<file path="src/rtl/ram_sx_pkg.sv">
// Shared definitions for the single-port RAM arbiter.
// Latency: none (types and helper functions only).
// Backpressure: not applicable.
package ram_sx_pkg;

  // Supported requester range.
  localparam int CReqCntMin = 2;
  localparam int CReqCntMax = 4;

  // Width of a binary requester index; never narrower than one bit.
  function automatic int idx_len(input int req_cnt);
    return (req_cnt > 2) ? $clog2(req_cnt) : 1;
  endfunction

  // Low bit of slice idx in a packed per-requester bus of the given slice width.
  function automatic int slice_lo(input int idx, input int width);
    return idx * width;
  endfunction

endpackage

</file>
<file path="src/rtl/ram_sx_arb_pick.sv">
// Rotating-priority picker: first active requester at or after start_i wins.
// Latency: purely combinational.
// Backpressure: none; losing requesters simply stay active.
module ram_sx_arb_pick
  import ram_sx_pkg::*;
#(
  parameter int CReqCnt = 2,
  parameter int CIdxLen = idx_len(CReqCnt)
) (
  input  logic [CReqCnt-1:0] active_i,
  input  logic [CIdxLen-1:0] start_i,
  output logic [CReqCnt-1:0] grant_o,
  output logic [CIdxLen-1:0] idx_o,
  output logic               any_o
);

  int                 cand;
  logic [CIdxLen-1:0] cand_idx;

  // Walk the ring once from start_i; the first active slot found takes the grant.
  always_comb begin
    grant_o  = '0;
    idx_o    = '0;
    any_o    = 1'b0;
    cand     = 0;
    cand_idx = '0;
    for (int k = 0; k < CReqCnt; k++) begin
      cand = int'(start_i) + k;
      if (cand >= CReqCnt) begin
        cand = cand - CReqCnt;
      end
      cand_idx = CIdxLen'(cand);
      if (!any_o && active_i[cand_idx]) begin
        grant_o[cand_idx] = 1'b1;
        idx_o             = cand_idx;
        any_o             = 1'b1;
      end
    end
  end

endmodule

</file>
<file path="src/rtl/ram_sx_arb.sv">
// Shares one single-port sync RAM among CReqCnt requesters; RAM_SX_ARB_RR_EN selects round-robin.
// Latency: ack combinational in the request cycle, read data one enabled cycle after the ack edge.
// Backpressure: a requester holds its request until acked; AClkHEn=0 stalls grants and read valid.
module ram_sx_arb
  import ram_sx_pkg::*;
#(
  parameter int CReqCnt  = 2,
  parameter int CAddrLen = 13,
  parameter int CDataLen = 128
) (
  input  logic                         AClkH,
  input  logic                         AResetHN,
  input  logic                         AClkHEn,
  input  logic [CReqCnt*CAddrLen-1:0]  AReqAddr,
  input  logic [CReqCnt*CDataLen-1:0]  AReqMosi,
  input  logic [CReqCnt-1:0]           AReqWrEn,
  input  logic [CReqCnt-1:0]           AReqRdEn,
  output logic [CReqCnt-1:0]           AReqAck,
  output logic [CReqCnt*CDataLen-1:0]  AReqMiso,
  output logic [CReqCnt-1:0]           AReqRdVld,
  output logic [CAddrLen-1:0]          AMemAddr,
  output logic [CDataLen-1:0]          AMemMosi,
  output logic                         AMemWrEn,
  output logic                         AMemRdEn,
  input  logic [CDataLen-1:0]          AMemMiso
);

  localparam int                 CIdxLen  = idx_len(CReqCnt);
  localparam logic [CIdxLen-1:0] CIdxLast = CIdxLen'(CReqCnt - 1);

  // Arbitration state: last grant, owner of the read in flight, read-in-flight flag.
  logic [CIdxLen-1:0] last_q, last_d;
  logic [CIdxLen-1:0] rd_own_q, rd_own_d;
  logic               rd_pend_q, rd_pend_d;

  logic [CReqCnt-1:0] active;
  logic [CReqCnt-1:0] pick_grant;
  logic [CIdxLen-1:0] pick_start;
  logic [CIdxLen-1:0] pick_idx;
  logic               pick_any;
  logic               grant_en;
  logic               granted;
  logic               grant_rd;
  logic               rd_vld;

  assign active = AReqWrEn | AReqRdEn;

`ifdef RAM_SX_ARB_RR_EN
  // Round-robin: search begins just after the previous winner.
  assign pick_start = (last_q == CIdxLast) ? '0 : last_q + 1'b1;
`else
  // Fixed priority: lowest index always searched first; last_q is bookkeeping only.
  assign pick_start = '0;
`endif

  ram_sx_arb_pick #(
    .CReqCnt (CReqCnt),
    .CIdxLen (CIdxLen)
  ) u_pick (
    .active_i (active),
    .start_i  (pick_start),
    .grant_o  (pick_grant),
    .idx_o    (pick_idx),
    .any_o    (pick_any)
  );

  // No grant while the clock is disabled or reset is asserted.
  assign grant_en = AClkHEn & AResetHN;
  assign granted  = grant_en & pick_any;
  assign grant_rd = granted & AReqRdEn[pick_idx];
  assign AReqAck  = granted ? pick_grant : '0;

  // Forward the winner's access to the RAM; all-zero when idle so the RAM holds.
  always_comb begin
    AMemAddr = '0;
    AMemMosi = '0;
    AMemWrEn = 1'b0;
    AMemRdEn = 1'b0;
    if (granted) begin
      AMemAddr = AReqAddr[slice_lo(int'(pick_idx), CAddrLen) +: CAddrLen];
      AMemMosi = AReqMosi[slice_lo(int'(pick_idx), CDataLen) +: CDataLen];
      AMemWrEn = AReqWrEn[pick_idx];
      AMemRdEn = AReqRdEn[pick_idx];
    end
  end

  // Next state: only enabled edges move anything; a read pending across a disabled edge survives.
  always_comb begin
    last_d    = last_q;
    rd_own_d  = rd_own_q;
    rd_pend_d = rd_pend_q;
    if (AClkHEn) begin
      if (granted) begin
        last_d = pick_idx;
      end
      if (grant_rd) begin
        rd_own_d  = pick_idx;
        rd_pend_d = 1'b1;
      end else begin
        rd_pend_d = 1'b0;
      end
    end
  end

  // State registers; reset drops any read in flight and points last grant at the top index.
  always_ff @(posedge AClkH or negedge AResetHN) begin
    if (!AResetHN) begin
      last_q    <= CIdxLast;
      rd_own_q  <= '0;
      rd_pend_q <= 1'b0;
    end else begin
      last_q    <= last_d;
      rd_own_q  <= rd_own_d;
      rd_pend_q <= rd_pend_d;
    end
  end

  assign rd_vld = rd_pend_q & AClkHEn;

  // Route the returned RAM word to the owner slice only while valid.
  always_comb begin
    AReqRdVld = '0;
    AReqMiso  = '0;
    if (rd_vld) begin
      AReqRdVld[rd_own_q] = 1'b1;
      AReqMiso[slice_lo(int'(rd_own_q), CDataLen) +: CDataLen] = AMemMiso;
    end
  end

endmodule

</file>
<file path="config.mk">
export PLATFORM = ihp-sg13g2
export DESIGN_NAME = ram_sx_arb
export DESIGN_NICKNAME = d
export VERILOG_FILES = /design/src/rtl/ram_sx_pkg.sv /design/src/rtl/ram_sx_arb_pick.sv /design/src/rtl/ram_sx_arb.sv
export SDC_FILE = /design/constraint.sdc
export NUM_CORES = 1
export LEC_CHECK = 0
export CAP_MARGIN = 20
export CORE_AREA = 24 24 259 262
export DETAILED_ROUTE_END_ITERATION = 16
export DIE_AREA = 0 0 283 286
export DONT_BUFFER_PORTS = 1
export PLACE_DENSITY = 0.3
export RECOVER_POWER = 100
export SYNTH_ARGS = -nofsm -noshare
export SYNTH_HDL_FRONTEND = slang
export SYNTH_SLANG_ARGS = --single-unit
</file>
<file path="constraint.sdc">
create_clock -name AClkH -period 1.25 [get_ports AClkH]
set_input_delay 0.0625 -clock AClkH [delete_from_list [all_inputs] [get_ports AClkH]]
set_output_delay 0.0625 -clock AClkH [all_outputs]
set_load 0.1 [all_outputs]
</file>
---- After elaboration in Yosys (flattened, before gate mapping) ----
Index checks and enable logic that the tools add are counted.
storage, ports and cells
  logic and storage cells ................. 40
  register bits after elaboration ......... 2
  output and inout port bits .............. 403
cells by class
  order comparisons ....................... 3
  shift operators ......................... 4
  reduce and logical (&&, ||, !) cells .... 4
  multipliers ............................. 1
  bitwise logic cells ..................... 6
  muxes and demuxes ....................... 19
  $add $sub $neg .......................... 1
operators by type and width
  cell                        number
  $and 256x256->256           1
  $mux 256                    1
  $shift 128x33->256 const A  1
  $shiftx 128x33->256         1
  $shiftx 256x9->128          1
  $mux 128                    1
  $neg 8->33                  1
  $shiftx 26x6->13            1
  $mux 13                     1
  $mux 1                      12
  $mux 2                      3
  $mul 1x4->5 const B         1
  $and 1x1->1                 4
  $lt 1x2->1 const B          2
  $logic_and 1x1->1           2
  $or 2x2->2                  1
  $reduce_and 2->1            1
  $demux 1 s1                 1
  $ge 1x1->1 const B          1
  $logic_not 1->1             1

---- Logic depth before layout (Yosys ltp) ----
  depth after elaboration ................. 9
  gate-level depth with buffers ........... 6

---- Cells and area by module ----
Synthesis repeated with hierarchy kept, for this count alone.
second synthesis, totals
  cells, all modules ...................... 786
  area, all modules ....................... 7,390.1 sq um
modules (own cells, without submodules)
  module           area an instance (sq um)  cells an instance  instances  seq. area each (sq um)
  ram_sx_arb       7,341.1                   780                1          98.0
  ram_sx_arb_pick  49.0                      6                  1          0.0

---- Least setup slack after synthesis ----
Ideal clock, no wire load.
  kind .................................... input -> output
  from .................................... input AReqWrEn[0]
  to ...................................... output AMemMosi[100]
  slack ................................... -0.080 ns
  arrival time ............................ 1.267 ns
  stages .................................. 6
  buffers on the path ..................... 3
  path through ............................ nand3b_1 > nand3b_1 > buf_4 > buf_8 > buf_8 > o21ai_1
on the way
  longest elaborated chain between the ends .. 7
  elaborated cells between the ends (all ways) .. 9
  classes of those cells .................. shift (1); mux (4); bitwise (2); reduce/logical (2)
RTL lines
  element                                                   line                                RTL
  start: declaration                                        ram_sx_arb.sv:16                    input logic [CReqCnt-1:0] AReqWrEn,
  $or 2x2->2 (*)                                            ram_sx_arb.sv:46                    assign active = AReqWrEn | AReqRdEn;
  $mux 1 (*)                                                ram_sx_arb_pick.sv:33               if (!any_o && active_i[cand_idx]) begin
  $logic_not 1->1                                           ram_sx_arb_pick.sv:33
  $logic_and 1x1->1                                         ram_sx_arb_pick.sv:33
  $mux 1                                                    ram_sx_arb_pick.sv:33
  $shiftx 256x9->128 / $and 1x1->1 (equally long branches)  ram_sx_arb.sv:81, ram_sx_arb.sv:69
  $mux 128 (*)                                              ram_sx_arb.sv:79                    if (granted) begin
  end: declaration                                          ram_sx_arb.sv:22                    output logic [CDataLen-1:0] AMemMosi,
Every way passes the cells marked *; elsewhere a longest branch is shown, timed or not.

---- Worst setup path in the final report ----
  from .................................... register rd_own_q
  to ...................................... output AReqMiso[205]
on the way
  longest elaborated chain between the ends .. 4
  elaborated cells between the ends (all ways) .. 5
  classes of those cells .................. add/sub (1); shift (2); mux (1); bitwise (1)
RTL lines
  element                                                           line               RTL
  start: declaration                                                ram_sx_arb.sv:33   logic [CIdxLen-1:0] rd_own_q, rd_own_d;
  start signal: assignment                                          ram_sx_arb.sv:113  rd_own_q <= rd_own_d;
  $neg 8->33 (*)                                                    ram_sx_arb.sv:126  AReqMiso[slice_lo(int'(rd_own_q), CDataLen) +: CDataLen] = AMemMiso;
  $shiftx 128x33->256 / $shift 128x33->256 (equally long branches)  ram_sx_arb.sv:126
  $and 256x256->256 (no source line) (*)                            n/a
  $mux 256 (*)                                                      ram_sx_arb.sv:124  if (rd_vld) begin
  end: declaration                                                  ram_sx_arb.sv:19   output logic [CReqCnt*CDataLen-1:0] AReqMiso,
Marked as above.

==> results.tsv <==
metric	value	unit
syn-num-nets	1196	
viasPerCell	5.54	
ys_ff_latch	2	
finClkSkew	0	ns
hpwl	59.5	mm
seq_power_share	3.1	%
ant_nets	0	
drv_cap	0	
wl	63.0	mm
rows	62	
clk_latency	0.11	ns
internal_power	0.00106	W
startpoint_type	flop	
layout_commonest_cell	and2_1	
crit_slowest_cell	dfrbpq_1	
cts_tree	built	
yosys.area.top_type	and2_1	
core	0.0550	mm2
drive_gt1_share	35.8	%
timing.fmax	847	MHz
p_clk_share	6.6	%
layout_common_cells	244 x and2_1, 164 x buf_8, 155 x buf_2	
p_comb_share	90.4	%
numCtsBuffers	3	
top_level_ports	820	
vias	6964	
worstMarginPinSlew	0.433	ns
status	completed	
cp-end-kind	output port	
synthToLayoutAreaGrowth	112	%
power.share.switching	67.4	%
drt-initial-drc-count	515	
overflow	0	
htree_levels	1	
diodes	0	
crit_fanout	8	
leakagePower	2690	nW
rsz0062_at_grt	false	
first_pass_iters	5	
avgSynthCellArea	8.70	um2
synth_warnings	1	
taps	0	
synth_top_area_share	34.5	%
arrival	1.12	ns
relSlewSlack	82.7	%
path_cells	and3_1 -> buf_8 -> buf_1 -> buf_2 -> and2_1 -> buf_8	
dpl_worst_slack	0.0269	ns
dieWidth	283	um
irDropWorstVdd	4.24	mV
synth_area_leaders	and2_1 35%, o21ai_1 19%, nand3_1 19%	
cts_buffer_depth	2	
power.density	227	mW/mm2
finalMaxSlewViolations	0	
path_class	flop to output port	
gp_congestion	0.736	
worst_slack	0.0691	ns
drv_fanout	0	
place.port_buffers	0	
final_core_util	26.1	%
setup_violations	0	
ys_seq_area_share	1.45	%
max_stage_delay	0.20	ns
synth_area	0.00678	mm2
netlist_instances	779	
hold_violations	0	
p_sw	0.00219	W
die_height	286	um
grt_max_degree	9	
grt_pass1_wl	79.1	mm
post-route-period-util	94.5	%
min_period	1.18	ns
clkSlewWorstSetupHoldPaths	0.02	ns
grt_pass1_vias	6842	
cp.required	1.19	ns
hp-class	input pin to flop	
root_buffer	buf_8	
initial_core_util	12.3	%
antenna_found_initial	2	
critPathMostFrequentCell	buf_8	
nNetsFinal	1676	
yosysUniqueCellTypes	15	
die_area	0.0809	mm2
wl_per_cell	50.1	um
clock-sinks	2	
grt_usage	9.57	%
drc	0	
==> synth_stat cells <==
cell / count
buf_1: 9
dfrbpq_1: 2
and2_1: 258
inv_1: 146
and3_1: 1
nor2b_1: 2
nand3b_1: 2
nor3_2: 1
o21ai_1: 143
a21oi_1: 3
buf_8: 9
buf_2: 55
or2_1: 2
nand3_1: 141
buf_4: 5
==> sequential cells by signal (all words and copies together), names as in the netlist <==
register and count:
rd_pend_q 1, rd_own_q 1
==> stage by stage <==
| step | hold WS (ns) | std cells | power [W] | instance area (um2) | TNS (ns) |
|---|---|---|---|---|---|
| after global routing | 0.0322 | 1257 | 0.00336 | 14300 | 0 |
| final | 0.0245 | 1257 | 0.00325 | 14300 | 0 |
| after detailed placement | 0.148 | 1252 | 0.00344 | 17100 | 0 |
| after floorplan | 0.134 | 779 | 0.00211 | 6850 | -7.45 |
| after global placement | 0.143 | 1250 | 0.00344 | 17100 | 0 |
| after CTS | 0.0254 | 1257 | 0.00366 | 17200 | 0 |
==> logic make-up (layout without fill, tap and decap cells) <==
| group | after synthesis | in the layout | synth area share (%) |
|---|---|---|---|
| compound gates | 146 | 146 | 19.5 |
| buf+inv | 224 | 702 | 24.3 |
| flops | 2 | 2 | 1.45 |
| simple gates | 407 | 407 | 54.8 |
==> power by group through the flow <==
stage	Clock (W)	Sequential, W	Combinational [W]
after floorplan	0	0.0000992	0.00201
after global routing	0.000222	0.000101	0.00304
after detailed placement	0	0.000100	0.00334
after CTS	0.000213	0.0000996	0.00334
final	0.000213	0.0000999	0.00293
after global placement	0	0.0000997	0.00334
==> worst max-delay path: cells and delay by family, from the launching register on <==
kind / cells / cell delay [ns]
buffers and inverters: 4 / 0.53
DFF: 1 / 0.20
and+or+nand+nor: 2 / 0.28
==> what timing repair did <==
action / CTS / global route
setup buffers: 2 / 0
setup endpoints to repair: 18 / 48
resized for setup: 3 / 4
hold buffers: 0 / 0
pin swaps: 1 / 2
==> final cells by class <==
| cell class | count | area, um2 |
|---|---|---|
| fillers | 4019 | 40700 |
| multi-input cells | 553 | 5060 |
| repair buffers | 553 | 8310 |
| flip-flops and latches | 2 | 98.0 |
| clock buffers | 3 | 70.8 |
| inverters | 146 | 797 |
==> final timing paths <==
path / start / end / slack [ns] / depth (start not counted)
hold reg to reg: rd_pend_q$_DFFE_PN0P_ / rd_pend_q$_DFFE_PN0P_ / 0.30 / 2
min in group asynchronous: AResetHN / rd_pend_q$_DFFE_PN0P_ / 0.04 / 0
max in group asynchronous: AResetHN / rd_own_q$_DFFE_PN0P_ / 1.19 / 0
setup reg to reg: rd_own_q$_DFFE_PN0P_ / rd_own_q$_DFFE_PN0P_ / 0.81 / 2
setup / recovery: rd_own_q$_DFFE_PN0P_ / AReqMiso[205] / 0.07 / 6
hold / removal: AReqRdEn[0] / rd_own_q$_DFFE_PN0P_ / 0.02 / 1
==> layer usage <==
metal,wire [um],global-route usage (%)
Metal2,29600,21.5
Metal3,31400,16.8
Metal4,1790,0.229
Metal5,244,0.110
Power figures use the tool's default switching activity.
